===== src/rtl/expr_pkg.sv =====
// Shared types and ASCII constants for the streaming expression recognizer.
package expr_pkg;

    typedef enum logic [1:0] {
        S_EXP = 2'd0,
        S_NUM = 2'd1,
        S_END = 2'd2,
        S_ERR = 2'd3
    } state_t;

    typedef enum logic [2:0] {
        CC_DIGIT,
        CC_OP,
        CC_LP,
        CC_RP,
        CC_SP,
        CC_BAD
    } cclass_t;

    localparam logic [7:0] CH_0     = 8'h30;
    localparam logic [7:0] CH_9     = 8'h39;
    localparam logic [7:0] CH_PLUS  = 8'h2B;
    localparam logic [7:0] CH_MINUS = 8'h2D;
    localparam logic [7:0] CH_STAR  = 8'h2A;
    localparam logic [7:0] CH_SLASH = 8'h2F;
    localparam logic [7:0] CH_LP    = 8'h28;
    localparam logic [7:0] CH_RP    = 8'h29;
    localparam logic [7:0] CH_SP    = 8'h20;

endpackage


===== src/rtl/expr_char_class.sv =====
// Combinational ASCII character classifier for expr_recognizer.
// Parenthesis classes are produced only when EXPR_PAREN_EN is defined.
module expr_char_class
    import expr_pkg::*;
#(
    parameter logic [3:0] OP_MASK    = 4'b0011,
    parameter bit         SKIP_SPACE = 1'b0
) (
    input  logic [7:0] ch,
    output cclass_t    cls
);

    always_comb begin
        cls = CC_BAD;
        if (ch >= CH_0 && ch <= CH_9) begin
            cls = CC_DIGIT;
        end else begin
            // Disabled operators and disabled spaces fall through as CC_BAD.
            case (ch)
                CH_PLUS:  if (OP_MASK[0]) cls = CC_OP;
                CH_STAR:  if (OP_MASK[1]) cls = CC_OP;
                CH_MINUS: if (OP_MASK[2]) cls = CC_OP;
                CH_SLASH: if (OP_MASK[3]) cls = CC_OP;
                CH_SP:    if (SKIP_SPACE) cls = CC_SP;
`ifdef EXPR_PAREN_EN
                CH_LP:    cls = CC_LP;
                CH_RP:    cls = CC_RP;
`endif
                default:  cls = CC_BAD;
            endcase
        end
    end

endmodule


===== src/rtl/expr_recognizer.sv =====
// Streaming recognizer for "operand (op operand)*" with sticky error and operand count.
// Define EXPR_PAREN_EN to accept parenthesised sub-expressions up to MAX_DEPTH deep.
module expr_recognizer
    import expr_pkg::*;
#(
    parameter int unsigned MAX_DIGITS = 3,
    parameter logic [3:0]  OP_MASK    = 4'b0011,
    parameter bit          SKIP_SPACE = 1'b0,
    parameter int unsigned CNT_W      = 8,
    parameter int unsigned MAX_DEPTH  = 7
) (
    input  logic             clk,
    input  logic             clr,
    input  logic             in_valid,
    input  logic [7:0]       in,
    output logic             out,
    output logic             err,
    output logic [CNT_W-1:0] term_cnt,
    output logic [2:0]       depth
);

    localparam int unsigned    DW     = $clog2(MAX_DIGITS + 1);
    localparam logic [DW-1:0]  DMAX   = DW'(MAX_DIGITS);
    localparam logic [2:0]     DEPMAX = 3'(MAX_DEPTH);
`ifdef EXPR_PAREN_EN
    localparam bit PAREN = 1'b1;
`else
    localparam bit PAREN = 1'b0;
`endif

    cclass_t          cls;
    state_t           state, state_nx;
    logic [DW-1:0]    dcnt, dcnt_nx;
    logic [CNT_W-1:0] term, term_nx;
    logic [2:0]       dep, dep_nx;
    logic             out_q, err_q;

    expr_char_class #(
        .OP_MASK    (OP_MASK),
        .SKIP_SPACE (SKIP_SPACE)
    ) u_class (
        .ch  (in),
        .cls (cls)
    );

    always_comb begin
        state_nx = state;
        dcnt_nx  = dcnt;
        term_nx  = term;
        dep_nx   = dep;
        if (in_valid) begin
            unique case (state)
                S_EXP: begin
                    case (cls)
                        CC_DIGIT: begin
                            state_nx = S_NUM;
                            dcnt_nx  = DW'(1);
                            if (term != '1) term_nx = term + 1'b1;
                        end
                        CC_SP: ;
                        CC_LP: begin
                            if (dep == DEPMAX) state_nx = S_ERR;
                            else               dep_nx   = dep + 3'd1;
                        end
                        default: state_nx = S_ERR;
                    endcase
                end
                S_NUM: begin
                    case (cls)
                        CC_DIGIT: begin
                            if (dcnt == DMAX) state_nx = S_ERR;
                            else              dcnt_nx  = dcnt + 1'b1;
                        end
                        CC_OP: state_nx = S_EXP;
                        CC_SP: state_nx = S_END;
                        CC_RP: begin
                            if (dep == 3'd0) begin
                                state_nx = S_ERR;
                            end else begin
                                dep_nx   = dep - 3'd1;
                                state_nx = S_END;
                            end
                        end
                        default: state_nx = S_ERR;
                    endcase
                end
                S_END: begin
                    case (cls)
                        CC_OP: state_nx = S_EXP;
                        CC_SP: ;
                        CC_RP: begin
                            if (dep == 3'd0) state_nx = S_ERR;
                            else             dep_nx   = dep - 3'd1;
                        end
                        default: state_nx = S_ERR;
                    endcase
                end
                S_ERR: ;
            endcase
        end
    end

    // Flags are computed from the next state so they change on the same edge as the char.
    always_ff @(posedge clk or posedge clr) begin
        if (clr) begin
            state <= S_EXP;
            dcnt  <= '0;
            term  <= '0;
            dep   <= '0;
            out_q <= 1'b0;
            err_q <= 1'b0;
        end else begin
            state <= state_nx;
            dcnt  <= dcnt_nx;
            term  <= term_nx;
            dep   <= PAREN ? dep_nx : '0;
            out_q <= (state_nx == S_NUM || state_nx == S_END) && (dep_nx == 3'd0);
            err_q <= (state_nx == S_ERR);
        end
    end

    assign out      = out_q;
    assign err      = err_q;
    assign term_cnt = term;
    assign depth    = dep;

endmodule

===== config.mk =====
export PLATFORM = ihp-sg13g2
export DESIGN_NAME = expr_recognizer
export DESIGN_NICKNAME = d
export VERILOG_FILES = /design/src/rtl/expr_pkg.sv /design/src/rtl/expr_char_class.sv /design/src/rtl/expr_recognizer.sv
export SDC_FILE = /design/constraint.sdc
export NUM_CORES = 1
export LEC_CHECK = 0
export BUFFER_PORTS_ARGS = -buffer_cell sg13g2_buf_1
export CORE_AREA = 22 22 85 88
export CTS_BUF_LIST = sg13g2_buf_4
export CTS_CLUSTER_SIZE = 7
export DETAILED_ROUTE_END_ITERATION = 7
export DIE_AREA = 0 0 107 110
export GPL_TIMING_DRIVEN = 0
export SLEW_MARGIN = 20
export SYNTH_ARGS = -nofsm -noshare
export SYNTH_HDL_FRONTEND = slang
export SYNTH_SLANG_ARGS = --single-unit

===== constraint.sdc =====
create_clock -name clk -period 1.54 [get_ports clk]
set_input_delay 0.231 -clock clk [delete_from_list [all_inputs] [get_ports clk]]
set_output_delay 0.231 -clock clk [all_outputs]
set_load 0.05 [all_outputs]

[Word level (Yosys, flattened, before mapping)]
Index checks and enable logic that the tools add are counted.
Cells by class
  add/sub/neg operators: 2
  order comparisons: 2
  eq/ne operators: 15
  muxes and demuxes: 15
  reduce and logical (&&, ||, !) cells: 11
Operators with widths (number)
  $eq 8x6->1 const B: 2
  $pmux 2 s2: 3
  $pmux 2 s3: 2
  $mux 2: 5
  $add 8x1->8 const B: 1
  $eq 2x2->1 const B: 4
  $ge 8x6->1 const B: 1
  $le 8x6->1 const B: 1
  $ne 8x8->1 const B: 1
  $logic_not 3->1: 2
  $mux 3: 2
  $reduce_and 5->1: 1
  $eq 2x1->1 const B: 2
  $ne 2x2->1 const B: 2
  $reduce_and 4->1: 1
  $reduce_or 2->1: 2
  $eq 3x1->1 const B: 1
  $eq 3x2->1 const B: 1
  $eq 3x3->1 const B: 1
  $mux 1: 3
  $add 2x1->2 const B: 1
  $logic_and 1x1->1: 2
  $logic_not 2->1: 1
  $ne 2x1->1 const B: 1
  2 further kinds: 2
Word-level totals
  register bits: 14
  input bits: 11
  output and inout port bits: 13

[Logic depth before layout (Yosys ltp)]
Gate-level depths: netlist (run 1).
  word-level depth: 12
  depth in mapped cells: 6

[Cells and area by module]
From an unflattened synthesis (run 1), not the netlist that was laid out.
Unflattened totals
  cell total of the unflattened synthesis: 89
  area total of the unflattened synthesis: 1397.1 sq um
By module, submodules not included
  expr_recognizer: instances 1, cells each 78, area an instance 1293.6 sq um
  expr_char_class: instances 1, cells each 11, area an instance 103.4 sq um

[Worst setup path after synthesis (run 1)]
No wires, ideal clock.
  path type: input port to flip-flop
  from: input in[1]
  to: register term[1], in the netlist term_cnt[1]
  library setup time: 0.130 ns
  arrival: 1.080 ns
  slack: 0.330 ns
  stages: 5
  path buffers: 0
  path through: o21ai_1 -> nand4_1 -> nor4_2 -> and3_1 -> xor2_1
On the way
  cells in the longest elaborated chain, start to end: 6
RTL lines
  start: declaration: RTL line expr_recognizer.sv:15  | input logic [7:0] in,
  branches (longest 3 deep; another with $ge 8x6->1)
  $mux 3 *: RTL line expr_char_class.sv:15  | if (ch >= CH_0 && ch <= CH_9) begin
  $logic_not 3->1 *: RTL line expr_recognizer.sv:54  | case (cls)
  $reduce_and 4->1 (no source line) *
  end signal: assignment: RTL line expr_recognizer.sv:115  | term <= term_nx;
  end: declaration: RTL line expr_recognizer.sv:34  | logic [CNT_W-1:0] term, term_nx;
Mark *: on every way between the ends.
A chain may end at the register's enable or synchronous reset.

[Worst setup path after layout (run 1)]
Ends and elaborated chain as after synthesis.

==> flow_metrics.py, run 1 <==
metrics = {
    "run_status": {
        "status": "complete, no violations",
    },
    "floorplan": {
        "die_area_um2": 11800,
        "ios": 24,
        "die_h_um": 110,
        "die_w_um": 107,
        "nWellTaps": 0,
        "floorplan.initialDensity": 0.339,
        "core-area_um2": 4040,
        "rows": 17,
    },
    "placed_design": {
        "portBuffers": 19,
        "gp_congestion": 0.532,
        "dp_hpwl_um": 2000,
    },
    "pwr": {
        "intPower_uw": 570,
        "comb_power_share": 0.066,
        "power_switching_share": 0.151,
        "p_sw_uw": 102,
        "pwr-share-seq": 0.724,
        "irDropWorstVdd_mv": 2.31,
        "p_clk_frac": 0.210,
        "p_leak_uw": 0.158,
        "power_density_nw_per_um2": 421,
    },
    "logic_synthesis": {
        "synth-seq-cells": 14,
        "synthCells": 88,
        "yosys_warnings": 1,
        "yosysTopAreaCell": "dfrbpq_1",
        "ys_seq_area_frac": 0.501,
        "synth_top_cells_by_area": "dfrbpq_1 50%, a21oi_1 6.0%, nand2_1 4.8%, nand3_1 4.6%, nor2_1 4.2%",
        "synth.distinct_cells": 23,
        "synth_area_um2": 1370,
        "synth.top_cell.area_share": 0.501,
        "avgSynthCellArea_um2": 15.6,
    },
    "routing": {
        "wirelength_um": 2360,
        "wl_per_cell_um": 20.3,
        "drc": 0,
        "first_pass_iters": 2,
        "route.antenna.remaining_nets": 0,
        "drt_iter0_markers": 20,
        "via_per_inst": 5.44,
        "num_vias": 631,
    },
    "timing": {
        "fin_setup_tns_ns": 0,
        "drv_fanout": 0,
        "max_freq_mhz": 795,
        "rsz0062_at_grt": "no",
        "drv_slew": 0,
        "whs_ns": 0.300,
        "worst_slew_pin_slew_ns": 0.310,
        "hold_viol": 0,
        "setup_violations": 0,
        "finalCritPeriodShare": 0.817,
        "fin_crit_ns": 1.26,
        "clock_skew_ns": 0.00216,
        "maxSlewHeadroom": 0.876,
    },
    "clock_tree": {
        "cts_setup_buffers": 0,
        "clockRootBuffer": "buf_4",
        "cts_resized": 0,
        "cts_buffers": 3,
        "h-tree-depth": 1,
        "clk_pin_slew_ns": 0.05,
        "cts_sinks": 14,
        "cts_tree": "built",
        "clockBufferDepth": 2,
        "cts_hold_buffers": 0,
        "clk_latency_ns": 0.17,
    },
    "global_route": {
        "grt_pass1_wl_um": 3930,
        "grtUsageTotal": 0.0304,
        "grt_max_degree": 9,
        "antenna_found_initial": 0,
        "grt_overflow": 0,
        "grt_pass1_vias": 661,
        "busiest_layer": "Metal2",
        "grt_use_metal4": 0,
        "grt_use_metal2": 0.0731,
        "grt_util_metal3": 0.0506,
    },
    "job": {
        "maxCapViolations": 0,
    },
    "finish": {
        "seq_area_um2": 686,
        "multiInputGateArea_um2": 606,
        "final_layout_size_suffix_gt1_frac": 0.0345,
        "syn2layout_area_growth_pct": 16.4,
        "antenna_cells": 0,
        "fillers": 260,
        "nets": 129,
    },
    "worst_setup_path": {
        "critPathRequiredTime_ns": 1.59,
        "start_kind": "input pin",
        "arrival_ns": 1.31,
        "crit_path_end_kind": "flop",
        "criticalPathCategory": "in2reg",
        "crit_fanout": 7,
    },
    "min_path": {
        "hold_class": "reg2reg",
    },
}
final cells by class:
cell class	count	share of cell area
flip-flops and latches	14	0.430
multi-input cells	62	0.380
repair buffers	23	0.105
clock buffers	3	0.0273
plain buffers	6	0.0273
inverters	5	0.0171
tie cells	3	0.0137
path summary, 6_finish.rpt:
path	from	cells after the start	slack, ns	end
worst max-delay path	in[1]	6	0.28	term_cnt[1]
worst min-delay path	dcnt[1]	2	0.30	dcnt[1]
worst max register to register	state[0]	7	0.34	term_cnt[6]
worst min register to register	dcnt[1]	2	0.30	dcnt[1]
max in group asynchronous	clr	3	0.99	err
min in group asynchronous	clr	3	0.45	out
worst max-delay path, stage by stage:
cell and delay [ns]:
buf_1 0.06, o21ai_1 0.09, nand4_1 0.30, nor4_2 0.31
and3_1 0.21, xor2_1 0.10
flip-flops by register name (all words and copies together) (netlist names):
register / count
err: 1
dcnt: 2
term_cnt: 8
out: 1
state: 2
cells in the final DEF (no fill, tap or decap):
cell      netlist  routed
buf_4           0       3
dfrbpq_1       14      14
a22oi_1         1       1
and3_1          2       2
and2_1          3       3
xor2_1          1       1
tielo           1       3
nor2b_1         1       1
a21o_1          1       1
nand2_1         9       9
nor4_2          1       1
buf_1           6      29
nand4_1         4       4
a21oi_1         9       9
nor3_1          2       2
mux2_1          3       3
nand2b_1        3       3
or2_1           1       1
nand3b_1        1       1
o21ai_1         4       4
inv_1           5       5
and4_1          1       1
nor2_1          8       8
nand3_1         7       7
power by group through the flow:
| stage | sequential (uW) | clock [uW] | combinational [uW] |
|---|---|---|---|
| 2_1_floorplan | 497 | 0 | 25.4 |
| 3_3_place_gp | 493 | 0 | 40.8 |
| 3_5_place_dp | 493 | 0 | 43.7 |
| 4_1_cts | 486 | 147 | 44.0 |
| 5_1_grt | 486 | 156 | 49.6 |
| 6_report | 487 | 141 | 44.0 |
per-layer routing:
metal	up-vias	share of wire	routed length (um)
Metal5	-	0	0
Metal3	0	0.47	1120
Metal4	0	0	0
Metal1	362	-	-
Metal2	269	0.53	1240
per-stage QoR:
| stage | utilization | area [um^2] | power (uW) | setup slack (ns) | instances |
|---|---|---|---|---|---|
| 6_report | 0.395 | 1590 | 672 | 0.282 | 116 |
| 5_1_grt | 0.395 | 1590 | 692 | 0.0719 | 116 |
| 4_1_cts | 0.395 | 1590 | 678 | 0.250 | 116 |
| 3_5_place_dp | 0.384 | 1550 | 537 | 0.0674 | 113 |
| 3_3_place_gp | 0.377 | 1520 | 534 | 0.0673 | 109 |
| 2_1_floorplan | - | 1380 | 523 | 0.330 | 90 |
synth_stat cells (all sizes together):
library cell  instances
and4                  1
inv                   5
or2                   1
nand4                 4
a21oi                 9
buf                   6
nand2b                3
nor2                  8
o21ai                 4
dfrbpq               14
mux2                  3
nand3b                1
nand2                 9
and2                  3
nor2b                 1
a22oi                 1
xor2                  1
nand3                 7
and3                  2
nor4                  1
nor3                  2
tielo                 1
a21o                  1
cells by family (layout without fill, tap and decap cells):
group	count (synthesis)	in the layout	share of synthesized area
buf+inv	11	37	0.0517
compound gates	15	15	0.103
mux	3	3	0.0397
simple gates	43	43	0.289
xor+xnor	1	1	0.0106
flops	14	14	0.501
other cells	1	3	0.00530
No activity file was read; power rests on OpenSTA's default activity.
==> inputs of run 2 (changes only) <==
==> constraint.sdc (replaced) <==
create_clock -name clk -period 1.1 [get_ports clk]
set_input_delay 0.165 -clock clk [delete_from_list [all_inputs] [get_ports clk]]
set_output_delay 0.165 -clock clk [all_outputs]
set_load 0.05 [all_outputs]
==> run 2 against run 1 <==
Against the previous run:
- critical path depth is 1 higher
- non-clock buffer count is 8 higher
- utilization is 2.5 points higher
- sequential power is 40% higher
- design area is 6.4% higher
- critical endpoint is now term_cnt[6]
==> flow_metrics.py, run 2 (same netlist as run 1, synthesis figures left out) <==
metrics = {
    "pwr": {
        "intPower_uw": 805,
        "total_power_uw": 950,
        "comb_power_share": 0.074,
        "pwr-share-seq": 0.717,
        "p_leak_uw": 0.153,
        "power_switching_share": 0.152,
        "irDropWorstVdd_mv": 1.86,
        "power_density_nw_per_um2": 560,
        "p_sw_uw": 145,
        "p_clk_frac": 0.209,
    },
    "floorplan": {
        "die_w_um": 107,
        "core-area_um2": 4040,
        "ios": 24,
        "nWellTaps": 0,
        "rows": 17,
        "floorplan.initialDensity": 0.339,
        "die_area_um2": 11800,
        "die_h_um": 110,
    },
    "global_route": {
        "grt_pass1_wl_um": 3890,
        "grtUsageTotal": 0.0299,
        "grt_max_degree": 9,
        "grt_pass1_vias": 645,
        "grt_overflow": 0,
        "antenna_found_initial": 0,
    },
    "timing": {
        "rsz0062_at_grt": "no",
        "clock_skew_ns": 0.00332,
        "drv_slew": 0,
        "hold_viol": 0,
        "drv_fanout": 0,
        "fin_crit_ns": 1.04,
        "max_freq_mhz": 960,
        "setup_violations": 0,
        "maxSlewHeadroom": 0.906,
        "worst_slew_pin_slew_ns": 0.237,
        "finalCritPeriodShare": 0.947,
    },
    "clock_tree": {
        "h-tree-depth": 1,
        "clk_pin_slew_ns": 0.04,
        "cts_sinks": 14,
        "cts_tree": "built",
        "cts_buffers": 3,
        "clockRootBuffer": "buf_4",
        "clockBufferDepth": 2,
        "clk_latency_ns": 0.17,
    },
    "worst_setup_path": {
        "critical_path.cell_chain": "buf_2 > buf_8 > nor2_2 > nand3_1 > nor3_2 > and2_2 > mux2_1",
        "r2r_setup_slack_ns": 0.06,
        "cp_slowest_cell": "dfrbpq_1",
        "criticalPathCategory": "reg2reg",
        "critPathRequiredTime_ns": 1.16,
        "crit_fanout": 8,
        "slowest_delay_ns": 0.17,
        "crit_path_end_kind": "flop",
        "arrival_ns": 1.10,
        "start_kind": "flop",
    },
    "routing": {
        "drc": 0,
        "via_per_inst": 5.27,
        "route.antenna.remaining_nets": 0,
        "wirelength_um": 2570,
        "drt_iter0_markers": 12,
        "first_pass_iters": 4,
        "num_vias": 654,
        "wl_per_cell_um": 20.7,
    },
    "run_status": {
        "status": "complete, no violations",
    },
    "finish": {
        "final_common_cell": "buf_1",
        "fillers": 253,
        "antenna_cells": 0,
        "nets": 137,
        "largest_register_ffs": 8,
        "final_layout_size_suffix_gt1_frac": 0.105,
        "syn2layout_area_growth_pct": 23.8,
        "utilization": 0.420,
        "final_cell_mix": "31 x buf_1, 14 x dfrbpq_1, 9 x nand2_1, 9 x a21oi_1",
    },
    "placed_design": {
        "gp_congestion": 0.527,
        "portBuffers": 19,
        "dp_hpwl_um": 1980,
    },
    "job": {
        "maxCapViolations": 0,
    },
    "min_path": {
        "hold_class": "in2reg",
    },
}
-- run 2: cell types whose count changed in the layout (fill, tap and decap cells not counted), sizes merged --
cell	change
buf	+8
-- run 2: final cells by class --
cell class | instances | area, um^2 | share of cell area
repair buffers | 31 | 254 | 0.150
flip-flops and latches | 14 | 686 | 0.404
inverters | 5 | 27.2 | 0.0160
clock buffers | 3 | 43.5 | 0.0257
multi-input cells | 62 | 619 | 0.365
tie cells | 3 | 21.8 | 0.0128
plain buffers | 6 | 45.4 | 0.0267
-- run 2: repair_timing --
action	4_1_cts	5_1_grt
resized for setup	3	5
setup endpoints to repair	8	4
setup buffers	5	3
pin swaps	2	3
hold buffers	0	0
-- run 2: per-stage QoR --
step | instances | hold WS (ns) | area (um^2) | setup WS [ns] | TNS [ns]
6_report | 124 | 0.256 | 1700 | 0.0585 | 0
4_1_cts | 121 | 0.266 | 1650 | -0.0143 | -0.0143
5_1_grt | 124 | 0.274 | 1700 | 0.00195 | 0
2_1_floorplan | 90 | 0.269 | 1380 | -0.0437 | -0.103
3_3_place_gp | 109 | 0.284 | 1520 | -0.306 | -1.92
3_5_place_dp | 113 | 0.288 | 1550 | -0.314 | -2.09
-- run 2: worst paths after layout --
path / startpoint / to / cells after the start
min: in_valid / err / 3
min reg2reg: dcnt[1] / dcnt[1] / 2
max reg2reg: state[0] / term_cnt[6] / 7
max: state[0] / term_cnt[6] / 7
min in group asynchronous: clr / term_cnt[7] / 3
max in group asynchronous: clr / err / 3
-- run 2: worst max-delay path: cells and delay by family, from the launching register on --
family,cells,cell delay [ns]
AND/OR/NAND/NOR,4,0.44
flip-flops,1,0.17
buffers and inverters,2,0.16
multiplexers,1,0.15
-- run 2: metal layers --
metal,wire length (um),GRT usage,part of all wire
Metal2,1400,0.0748,0.55
Metal3,1150,0.0478,0.45
Metal4,15,0,0.0058
Metal5,0,0,0
-- run 2: power by group through the flow --
stage                     clock (uW)  sequential, uW  combinational (uW)
final                            198             681                70.1
after CTS                        204             681                63.6
after global routing             219             681                77.8
after detailed placement           0             690                61.6
after floorplan                    0             696                35.6
after global placement             0             690                57.2
